## src/rtl/sdr_agc_pkg.sv

```systemverilog
// sdr_agc_pkg: shared AGC state encoding, magnitude width and saturating absolute value
package sdr_agc_pkg;
  typedef enum logic [1:0] {IDLE, MEASURE, DECIDE, SETTLE} state_e;
  localparam int MAG_W = 11;
  function automatic int sat_abs(input int v, input int w);
    int lim;
    lim = (1 << (w - 1)) - 1;
    return (v < 0) ? ((-v > lim) ? lim : -v) : v;
  endfunction
endpackage

```

## src/rtl/cic_gain_agc_mag_est.sv

```systemverilog
// mag_est: registered max(|i|,|q|) with the most-negative code saturated, one-cycle latency
module mag_est
  import sdr_agc_pkg::*;
#(
  parameter int DATA_W = 12
) (
  input  logic                     clk,
  input  logic                     rst_n,
  input  logic signed [DATA_W-1:0] i_i,
  input  logic signed [DATA_W-1:0] q_i,
  output logic [DATA_W-2:0]        mag_o
);
  logic [DATA_W-2:0] mag_q, mag_d;
  int ai, aq;
  // larger of the two saturated magnitudes
  always_comb begin
    ai = sat_abs(int'(i_i), DATA_W);
    aq = sat_abs(int'(q_i), DATA_W);
    mag_d = (DATA_W-1)'((ai > aq) ? ai : aq);
  end
  // one register stage so the magnitude lines up with the registered strobe
  always_ff @(posedge clk or negedge rst_n)
    if (!rst_n) mag_q <= '0;
    else mag_q <= mag_d;
  assign mag_o = mag_q;
endmodule

```

## src/rtl/cic_gain_agc.sv

```systemverilog
// cic_gain_agc: peak-window AGC stepping the CIC gain with hysteresis; overload input enabled by CIC_GAIN_AGC_OVL_EN
module cic_gain_agc
  import sdr_agc_pkg::*;
#(
  parameter int DATA_W     = 12,
  parameter int GAIN_W     = 8,
  parameter int WIN_LOG2   = 10,
  parameter int SETTLE_SMP = 64,
  parameter int GAIN_MIN   = 0,
  parameter int GAIN_MAX   = 7,
  parameter int GAIN_INIT  = 3,
  parameter int HI_THR     = 1536,
  parameter int LO_THR     = 384
) (
  input  logic                     clk,
  input  logic                     rst_n,
  input  logic                     enable,
  input  logic [GAIN_W-1:0]        manual_gain,
  input  logic                     smp_clk,
  input  logic signed [DATA_W-1:0] i_in,
  input  logic signed [DATA_W-1:0] q_in,
  input  logic                     adc_or,
  output logic [GAIN_W-1:0]        gain,
  output logic                     gain_upd,
  output logic [DATA_W-2:0]        peak,
  output logic [7:0]               ovl_cnt
);
  localparam int MW = DATA_W - 1;
  localparam int SC_W = $clog2(SETTLE_SMP + 1);
  localparam logic [GAIN_W-1:0] G_MIN = GAIN_W'(GAIN_MIN);
  localparam logic [GAIN_W-1:0] G_MAX = GAIN_W'(GAIN_MAX);
  localparam logic [MW-1:0] HI = MW'(HI_THR);
  localparam logic [MW-1:0] LO = MW'(LO_THR);
  localparam logic [SC_W-1:0] SET_LAST = SC_W'(SETTLE_SMP - 1);

  state_e state_q, state_d;
  logic smp_q, smp_prev_q, ev;
  logic [MW-1:0] mag, win_peak_q, win_peak_d, peak_q, peak_d;
  logic [GAIN_W-1:0] gain_q, gain_d;
  logic upd_q, upd_d;
  logic [WIN_LOG2-1:0] win_cnt_q, win_cnt_d;
  logic [SC_W-1:0] set_cnt_q, set_cnt_d;
  logic ovl_w, dn, up, chg;
`ifdef CIC_GAIN_AGC_OVL_EN
  logic ovl_q, ovl_d;
  logic [7:0] ovl_cnt_q, ovl_cnt_d;
  assign ovl_w = ovl_q;
  assign ovl_cnt = ovl_cnt_q;
`else
  logic unused_adc_or;
  assign unused_adc_or = adc_or;
  assign ovl_w = 1'b0;
  assign ovl_cnt = 8'd0;
`endif

  mag_est #(.DATA_W(DATA_W)) u_mag (
    .clk  (clk),
    .rst_n(rst_n),
    .i_i  (i_in),
    .q_i  (q_in),
    .mag_o(mag)
  );

  assign ev = smp_q & ~smp_prev_q;
  assign dn = ((win_peak_q >= HI) || ovl_w) && (gain_q > G_MIN);
  assign up = !dn && (win_peak_q < LO) && (gain_q < G_MAX);
  assign chg = dn | up;

  // state, strobe edge detector and datapath registers
  always_ff @(posedge clk or negedge rst_n)
    if (!rst_n) begin
      state_q    <= IDLE;
      smp_q      <= 1'b0;
      smp_prev_q <= 1'b0;
      gain_q     <= GAIN_W'(GAIN_INIT);
      upd_q      <= 1'b0;
      peak_q     <= '0;
      win_peak_q <= '0;
      win_cnt_q  <= '0;
      set_cnt_q  <= '0;
`ifdef CIC_GAIN_AGC_OVL_EN
      ovl_q      <= 1'b0;
      ovl_cnt_q  <= '0;
`endif
    end else begin
      state_q    <= state_d;
      smp_q      <= smp_clk;
      smp_prev_q <= smp_q;
      gain_q     <= gain_d;
      upd_q      <= upd_d;
      peak_q     <= peak_d;
      win_peak_q <= win_peak_d;
      win_cnt_q  <= win_cnt_d;
      set_cnt_q  <= set_cnt_d;
`ifdef CIC_GAIN_AGC_OVL_EN
      ovl_q      <= ovl_d;
      ovl_cnt_q  <= ovl_cnt_d;
`endif
    end

  // next-state: dropping enable overrides everything and returns to manual control
  always_comb begin
    state_d = state_q;
    if (!enable) state_d = IDLE;
    else
      unique case (state_q)
        IDLE:    state_d = MEASURE;
        MEASURE: state_d = (ev && &win_cnt_q) ? DECIDE : MEASURE;
        DECIDE:  state_d = chg ? SETTLE : MEASURE;
        SETTLE:  state_d = (ev && set_cnt_q == SET_LAST) ? MEASURE : SETTLE;
        default: state_d = IDLE;
      endcase
  end

  // datapath: window peak, counters, gain stepping and overload bookkeeping
  always_comb begin
    gain_d     = gain_q;
    upd_d      = 1'b0;
    peak_d     = peak_q;
    win_peak_d = win_peak_q;
    win_cnt_d  = win_cnt_q;
    set_cnt_d  = set_cnt_q;
`ifdef CIC_GAIN_AGC_OVL_EN
    ovl_d      = ovl_q;
    ovl_cnt_d  = ovl_cnt_q;
`endif
    if (!enable || state_q == IDLE) begin
      gain_d     = manual_gain;
      win_peak_d = '0;
      win_cnt_d  = '0;
      set_cnt_d  = '0;
`ifdef CIC_GAIN_AGC_OVL_EN
      ovl_d      = 1'b0;
`endif
    end else if (state_q == MEASURE) begin
      win_peak_d = (ev && mag > win_peak_q) ? mag : win_peak_q;
      win_cnt_d  = ev ? win_cnt_q + 1'b1 : win_cnt_q;
`ifdef CIC_GAIN_AGC_OVL_EN
      ovl_d      = ovl_q | adc_or;
`endif
    end else if (state_q == DECIDE) begin
      peak_d     = win_peak_q;
      gain_d     = dn ? gain_q - 1'b1 : up ? gain_q + 1'b1 : gain_q;
      upd_d      = chg;
      win_peak_d = (ev && !chg) ? mag : '0;
      win_cnt_d  = (ev && !chg) ? WIN_LOG2'(1) : '0;
      set_cnt_d  = (ev && chg) ? SC_W'(1) : '0;
`ifdef CIC_GAIN_AGC_OVL_EN
      ovl_d      = 1'b0;
      ovl_cnt_d  = (ovl_q && ovl_cnt_q != 8'hFF) ? ovl_cnt_q + 1'b1 : ovl_cnt_q;
`endif
    end else if (state_q == SETTLE && ev)
      set_cnt_d = (set_cnt_q == SET_LAST) ? '0 : set_cnt_q + 1'b1;
  end

  assign gain = gain_q;
  assign gain_upd = upd_q;
  assign peak = peak_q;
endmodule

```

## config.mk

```make
export PLATFORM = ihp-sg13g2
export DESIGN_NAME = cic_gain_agc
export DESIGN_NICKNAME = d
export VERILOG_FILES = /design/src/rtl/sdr_agc_pkg.sv /design/src/rtl/cic_gain_agc_mag_est.sv /design/src/rtl/cic_gain_agc.sv
export SDC_FILE = /design/constraint.sdc
export NUM_CORES = 1
export LEC_CHECK = 0
export BUFFER_PORTS_ARGS = -buffer_cell sg13g2_buf_2
export CORE_MARGIN = 20
export CORE_UTILIZATION = 64
export DETAILED_ROUTE_END_ITERATION = 10
export PLACE_DENSITY = 0.88
export SYNTH_ARGS = -nofsm -noshare
export SYNTH_HDL_FRONTEND = slang
export SYNTH_HIERARCHICAL = 1
export SYNTH_SLANG_ARGS = --single-unit
export TNS_END_PERCENT = 30
```

## constraint.sdc

```tcl
create_clock -name clk -period 3.7 [get_ports clk]
set_input_delay 0.555 -clock clk [delete_from_list [all_inputs] [get_ports clk]]
set_output_delay 0.555 -clock clk [all_outputs]
set_load 0.05 [all_outputs]
```

==> metrics.txt, run 1 <==
status finished with violations; failing checks fanout limit; drt total wl 14700 um; hold path depth 0; grt ovf 0; Hold Startpoint smp_q; Global Route Usage Sum 0.0877; area grow syn2layout 10.5%; kind of critical path input pin to register; Reg-to-Reg Start smp_q; worst path arrival time 2.67 ns; post-DR vias/cell 6.58; DR iter-0 viols 335; CTS max path bufs 2; cts hold-fix bufs 0; area of the multi-input gates 0.00447 mm^2; most frequent cells in the layout dfrbpq_1 (63), buf_2 (55), nor2_1 (54), o21ai_1 (35), mux2_1 (35); Synth Register Bits 63; worst path required time 3.90 ns; Reg2Reg Setup Slack 2.06 ns; Compound-Gate Fraction of Synth Area 0.116; Worst-path clk slew 0.03 ns; Gate power share 0.154; first-pass GRT wire length 24100 um; TAP cells 0; drt wl/cell 23.8 um; max-fanout violation count 1; clock share of power 0.283; Critical Path End Type register; P_int 1430 uW; CTS H-tree lvls 4; Worst Max-Slew Pin Slew 0.463 ns; DRC 0; Routed Antenna Nets 0; Starting Density 0.680; pwr dens 202 mW/mm^2; Layout Cells excl Fill 617; Fill cells 532; Synth Cell Area 0.00805 mm^2; Register Area 0.00309 mm^2; startpoint types input pin; leak pwr 0.236 uW; first-pass detailed-route iteration total 4; FP Rows 28; Post-layout nets 655; worst-case reg-to-reg path depth 7; Ant. Diodes 0; Crit Path Max Fanout 8; Max IR drop VDD 0.00230 V; die width 152 um; Final Hold Viols 0; post-synthesis simple-gate area fraction 0.297; Max Slew Vio Count 0; post-synthesis instance total 535; RSZ-0062 raised after global routing false; sw frac 0.205; CP Capture Point u_mag/mag_o[2]; Max-cap violations 0; core footprint 0.0118 mm^2; Clock Skew 0.00710 ns; share of cells above drive strength 1 0.143; post-CTS setup buffers 0; Inst Count DP 599; hold_ws 0.225 ns; Clock Latency Late Sink 0.33 ns; vias in the first global route 3936; sequential fraction of the synthesis area 0.383; hpwl dp 11500 um; Synth Warn # 4; worst min path class register to register; CTS resizes 0; Primary FF master, synth dfrbpq_1; Die ar. 0.0232 mm^2; NetSw 368 uW; Final Wtd Congestion 0.528; largest net degree at the start of global routing 17; # clock sinks 63; worst r2r dst win_peak_q[7]; Num CTS Buffers 17; total vias in the final route 4059; largest family of logic cells by synthesized area simple AND/OR/NAND/NOR gates; clk root buf buf_4; CTS tree done; Reg power frac 0.563; Critical Path Start q_in[1]; most common cell after layout, fill and taps aside dfrbpq_1; crit path time final 2.46 ns; setup TNS 0 ns; slew margin rel. 0.815; distinct cell type count after synthesis 40; I/O pin count 65; final worst path period share 0.665; mux share of post-synthesis cell area 0.0814; number of port buffers 55; initial antenna violation count 0; xor/xnor share of the synthesized area 0.0613; fmax 406 MHz; final setup vio count 0; die height 152 um; mean area per synthesized cell 15.0 um^2
state kept, by name, summed over array words and instances, names as in the netlist:
register	count
win_cnt_q	10
smp_q	1
state_q	2
u_mag/mag_o	11
smp_prev_q	1
win_peak_q	11
gain	8
peak	11
set_cnt_q	7
gain_upd	1
power groups by stage:
stage | Combinational [uW] | Clock [uW] | Sequential [uW]
6_report | 277 | 508 | 1010
5_1_grt | 301 | 543 | 1020
4_1_cts | 274 | 518 | 1010
3_5_place_dp | 273 | 0 | 1020
3_3_place_gp | 262 | 0 | 1020
2_1_floorplan | 204 | 0 | 1020
worst min path at each step:
stage                  to  slack, ns
6_report       smp_prev_q       0.22
3_5_place_dp   smp_prev_q       0.21
3_3_place_gp   smp_prev_q       0.21
5_1_grt        smp_prev_q       0.23
2_1_floorplan  smp_prev_q       0.20
4_1_cts        smp_prev_q       0.22
Yosys cell counts, types with 4 or more instances:
master	n	share of area
or3_1	6	0.0095
nor4_1	17	0.023
o21ai_1	35	0.039
xor2_1	16	0.029
buf_2	5	0.0056
a221oi_1	11	0.020
nand2b_1	10	0.011
nor2_1	54	0.049
nand4_1	13	0.018
a22oi_1	13	0.018
buf_1	18	0.016
a21o_1	11	0.017
xnor2_1	18	0.032
and2_1	24	0.027
a21oi_1	18	0.020
and3_1	5	0.0079
and4_1	4	0.0072
nand3_1	22	0.025
or2_1	11	0.012
or4_1	5	0.0090
nor2b_1	20	0.023
nand2_1	34	0.031
mux2_1	35	0.079
nor3_1	13	0.015
inv_1	27	0.018
dfrbpq_1	63	0.38
through the flow:
step | setup slack [ns] | power (uW) | area (um^2) | util
3_3_place_gp | 1.01 | 1280 | 8500 | 0.718
3_5_place_dp | 0.895 | 1290 | 8500 | 0.718
6_report | 1.24 | 1800 | 8890 | 0.751
5_1_grt | 1.11 | 1860 | 8890 | 0.751
4_1_cts | 1.26 | 1800 | 8890 | 0.751
2_1_floorplan | 1.54 | 1220 | 8100 | -
layout make-up:
class,count,share of cell area
Clock buffer,17,0.0441
Tie cell,8,0.00653
Multi-Input combinational cell,414,0.503
Sequential cell,63,0.347
Clock inverter,1,0.000612
Inverter,27,0.0165
Timing Repair Buffer,87,0.0822
cell families (layout without fill, tap and decap cells):
kind of cell,after synthesis,after routing
xor gates and xnor gates,34,34
AOI/OAI and AO/OA,89,89
buffers and inverters,57,132
and+or+nand+nor,255,255
DFF,63,63
muxes,36,36
other,1,8
critical path, stage by stage:
cell,delay (ns)
buf_2,0.10
nor4_2,0.19
nand3_1,0.27
o21ai_1,0.28
nor2b_2,0.20
or4_1,0.12
and4_1,0.18
o21ai_1,0.06
o21ai_1,0.27
buf_1,0.25
mux2_1,0.20
per-layer routing:
metal,track usage,up-vias,wire [um]
Metal5,0,-,6
Metal4,0.00197,2,766
Metal3,0.126,170,6120
Metal2,0.237,1807,7780
Metal1,-,2080,-
(Power assumes the default switching activity.)
==> run 2: changes to the inputs <==
--- a/config.mk
+++ b/config.mk
@@ -7,9 +7,9 @@
 export LEC_CHECK = 0
 export BUFFER_PORTS_ARGS = -buffer_cell sg13g2_buf_2
 export CORE_MARGIN = 20
-export CORE_UTILIZATION = 64
+export CORE_UTILIZATION = 53
 export DETAILED_ROUTE_END_ITERATION = 10
-export PLACE_DENSITY = 0.88
+export PLACE_DENSITY = 0.78
 export SYNTH_ARGS = -nofsm -noshare
 export SYNTH_HDL_FRONTEND = slang
 export SYNTH_HIERARCHICAL = 1
==> constraint.sdc (replaced) <==
create_clock -name clk -period 2.1 [get_ports clk]
set_input_delay 0.315 -clock clk [delete_from_list [all_inputs] [get_ports clk]]
set_output_delay 0.315 -clock clk [all_outputs]
set_load 0.05 [all_outputs]
==> run 2 against run 1 <==
Effect of this change:
- the flow still finishes with violations (fanout limit)
- setup slack worse by 1.0 ns
- global-route usage is 1.5 points lower
- hold slack worse by 0.15 ns
- wire length is 3.1% lower
- register-to-register slack worse by 1.6 ns
- die area is 15% higher
- total power is 77% higher
- clock power is 75% higher
- flip-flop and latch count stayed put
- cell count is 5.7% higher
- sequential power is 76% higher
- sequential share of layout area is 0.99 points lower
- largest cell class unchanged
- highest routed layer is now Metal4
==> metrics.txt, run 2 (synthesis gave the netlist of run 1 again) <==
Crit Path Max Fanout 4; share of cells above drive strength 1 0.141; CTS H-tree lvls 4; startpoint types input pin; Final Hold Viols 0; Critical Path End Type register; FP Rows 31; first-pass GRT wire length 22700 um; first-pass detailed-route iteration total 4; Starting Density 0.559; vias in the first global route 3904; Fill cells 777; Global Route Usage Sum 0.0727; Metal3 usage 0.112; Register Area 0.00309 mm^2; Post-layout nets 690; fin util 0.636; post-DR vias/cell 6.20; fmax 525 MHz; largest net degree at the start of global routing 17; Num CTS Buffers 17; Top Usage Layer GRT Metal2; most frequent cells in the layout dfrbpq_1 (63), buf_1 (63), buf_2 (59), nor2_1 (54); GR Layer Usage Metal2 0.187; Ant. Diodes 0; drt total wl 14200 um; Max-cap violations 0; area of the multi-input gates 0.00447 mm^2; Max Slew Vio Count 0; I/O pin count 65; drt wl/cell 21.8 um; die width 163 um; slew margin rel. 0.820; worst min path class input pin to register; hpwl dp 11500 um; final setup vio count 0; Routed Antenna Nets 0; max-fanout violation count 1; kind of critical path input pin to register; post-CTS setup buffers 0; Clock Latency Late Sink 0.33 ns; Worst-path clk slew 0.03 ns; Worst Max-Slew Pin Slew 0.452 ns; leak pwr 0.369 uW; CTS resizes 0; CTS max path bufs 2; total vias in the final route 4042; clk root buf buf_4; CTS tree done; failing checks fanout limit; die height 163 um; TAP cells 0; # clock sinks 63; initial antenna violation count 0; Clock Skew 0.00399 ns; status finished with violations; grt Metal4 use 0.000172; DR iter-0 viols 221; worst path arrival time 2.11 ns; number of port buffers 55; worst path required time 2.31 ns; Max IR drop VDD 0.00446 V; cts hold-fix bufs 0; crit path time final 1.91 ns; total power draw 3170 uW; core footprint 0.0144 mm^2; RSZ-0062 raised after global routing false; area grow syn2layout 13.7%; Die ar. 0.0266 mm^2; DRC 0; Final Wtd Congestion 0.521; grt ovf 0; final worst path period share 0.907; pwr dens 346 mW/mm^2
==> run 2: cell count changes in the layout (fill, tap and decap cells not counted), sizes merged <==
cell	before	now
buf	104	139
==> run 2: critical path, stage by stage <==
cell	delay, ns
buf_2	0.07
buf_1	0.07
nor4_2	0.17
nand3_1	0.18
o21ai_1	0.22
nor2b_2	0.19
or4_1	0.12
and4_1	0.20
o21ai_1	0.06
o21ai_1	0.16
buf_1	0.17
mux2_1	0.18
==> run 2: metrics by stage <==
step / cells / hold slack [ns] / instance area [um^2] / setup TNS [ns] / setup WS [ns]
6_report: 652 / 0.0716 / 9160 / 0 / 0.195
5_1_grt: 652 / 0.0437 / 9160 / 0 / 0.0763
4_1_cts: 652 / 0.0599 / 9160 / 0 / 0.218
3_5_place_dp: 634 / 0.219 / 8760 / -0.899 / -0.121
3_3_place_gp: 634 / 0.222 / 8760 / -0.298 / -0.0427
2_1_floorplan: 542 / 0.202 / 8100 / 0 / 0.178
==> run 2: final timing paths <==
check	end	from	slack, ns	cells after the start
min in group asynchronous	set_cnt_q[3]	rst_n	0.20	1
max reg2reg	win_peak_q[1]	smp_q	0.44	7
max in group asynchronous	peak[10]	rst_n	1.36	3
min	smp_q	smp_clk	0.07	1
min reg2reg	smp_prev_q	smp_q	0.23	0
max	u_mag/mag_o[2]	q_in[0]	0.19	12
==> run 2: report_power, final <==
part | total (uW) | internal, uW | switching [uW]
logic | 499 | 232 | 267
clock network | 889 | 574 | 314
registers | 1780 | 1720 | 60.7
total | 3170 | 2530 | 642
==> run 2: area by class of cell <==
type / instances / share of cell area
inverters: 27 / 0.0161
clock inverters: 1 / 0.000595
multi-input cells: 414 / 0.489
flip-flops and latches: 63 / 0.337
clock buffers: 17 / 0.0428
repair buffers: 122 / 0.108
tie cells: 8 / 0.00634
==> run 2: layer usage <==
layer | wire length [um] | up-vias | part of all wire
Metal2 | 7730 | 1776 | 0.54
Metal1 | - | 2158 | -
Metal3 | 6000 | 108 | 0.42
Metal4 | 489 | 0 | 0.034
Metal5 | 0 | - | 0
==> run 3: changes to the inputs <==
--- a/config.mk
+++ b/config.mk
@@ -9,7 +9,7 @@
 export CORE_MARGIN = 20
 export CORE_UTILIZATION = 53
 export DETAILED_ROUTE_END_ITERATION = 10
-export PLACE_DENSITY = 0.78
+export PLACE_DENSITY_LB_ADDON = 0.12
 export SYNTH_ARGS = -nofsm -noshare
 export SYNTH_HDL_FRONTEND = slang
 export SYNTH_HIERARCHICAL = 1
==> run 3 against run 2 <==
Effect of this change:
- the flow still finishes with violations (fanout limit)
- clock skew up 0.00096 ns
- flip-flop and latch count unchanged
- sequential share of layout area down 0.29 points
==> metrics.txt, run 3 (synthesis gave the netlist of run 1 again) <==
Gate power share 0.160; Layout Cells excl Fill 661; most common cell after layout, fill and taps aside buf_1; worst path required time 2.31 ns; die width 163 um; vias in the first global route 4142; RSZ-0062 raised after global routing false; first-pass GRT wire length 24500 um; worst slack, placed -0.0730 ns; CTS resizes 0; core footprint 0.0144 mm^2; most frequent cells in the layout buf_1 (72), dfrbpq_1 (63), buf_2 (58), nor2_1 (54); area grow syn2layout 14.7%; Fill cells 760; Final Wtd Congestion 0.522; Max Slew Vio Count 0; status finished with violations; CTS tree done; Clock Skew 0.00494 ns; fmax 535 MHz; TAP cells 0; CTS H-tree lvls 4; Max IR drop VDD 0.00905 V; Inst Count DP 643; Worst-path clk slew 0.03 ns; kind of critical path input pin to register; pwr dens 348 mW/mm^2; DRC 0; setup TNS 0 ns; Reg-to-Reg Start smp_q; Post-layout nets 699; number of port buffers 55; largest net degree at the start of global routing 17; die height 163 um; first-pass detailed-route iteration total 4; # clock sinks 63; post-CTS setup buffers 0; P_int 2540 uW; worst path arrival time 2.08 ns; slew margin rel. 0.783; drt total wl 14900 um; crit path time final 1.87 ns; FP Rows 31; total vias in the final route 4062; fin util 0.641; Final Hold Viols 0; Clock Latency Late Sink 0.33 ns; Die ar. 0.0266 mm^2; Crit Path Max Fanout 4; Routed Antenna Nets 0; share of cells above drive strength 1 0.139; CP max-delay cell or4_2; Critical Path End Type register; I/O pin count 65; cts hold-fix bufs 0; Critical Path Start q_in[0]; leak pwr 0.370 uW; DR iter-0 viols 240; CTS max path bufs 2; Ant. Diodes 0; crit-path max cell delay 0.25 ns; max-fanout violation count 1; initial antenna violation count 0; Final Worst Setup Slack 0.229 ns; Worst Max-Slew Pin Slew 0.543 ns; hpwl dp 11800 um; Reg2Reg Setup Slack 0.35 ns; startpoint types input pin; Num CTS Buffers 17; Reg power frac 0.555; sw frac 0.209; drt wl/cell 22.5 um; failing checks fanout limit; Max-cap violations 0; NetSw 671 uW; critical-path cell list buf_2, or4_2, buf_1, nor2_1, nand3_1, and4_1, or4_2, nor4_1, o21ai_1, o21ai_1, buf_1, mux2_1; grt ovf 0; Hold Startpoint smp_clk; Starting Density 0.559; worst min path class input pin to register; Global Route Usage Sum 0.0778; clock share of power 0.284; final worst path period share 0.891; post-DR vias/cell 6.15; clk root buf buf_4; final setup vio count 0
run 3: area by class of cell:
class	count	area, um^2	share of cell area
multi-input cells	414	4470	0.484
flip-flops and latches	63	3090	0.334
repair buffers	131	1070	0.116
clock buffers	17	392	0.0424
inverters	27	147	0.0159
tie cells	8	58.1	0.00629
clock inverters	1	5.44	0.000589
run 3: routing by layer:
metal,routed length (um),up-vias,track usage
Metal1,-,2169,-
Metal2,8070,1808,0.194
Metal3,6470,80,0.125
Metal4,291,5,0
Metal5,19,-,0
run 3: critical path, delay by kind of cell:
family | cells | cell delay [ns]
muxes | 1 | 0.18
AOI/OAI and AO/OA | 2 | 0.19
buffers and inverters | 3 | 0.34
and+or+nand+nor | 6 | 1.05
run 3: final timing paths:
path,endpoint,depth (start not counted)
worst max-delay path,u_mag/mag_o[8],12
worst min-delay path,smp_q,1
worst max register to register,win_peak_q[1],7
worst min register to register,smp_prev_q,0
max in group asynchronous,u_mag/mag_o[10],3
min in group asynchronous,u_mag/mag_o[3],1
run 3: stage by stage:
stage	hold WS [ns]	cell area [um^2]	total power (uW)
2_1_floorplan	0.202	8100	2160
3_3_place_gp	0.212	8840	2290
3_5_place_dp	0.221	8840	2310
4_1_cts	0.0604	9240	3220
5_1_grt	0.0477	9240	3340
6_report	0.0716	9240	3210
run 3: power by group through the flow:
stage	clock network [uW]	logic, uW	registers [uW]
floorplan	0	360	1800
global placement	0	500	1790
detailed placement	0	512	1800
CTS	928	514	1780
global route	980	567	1790
finish	913	515	1780
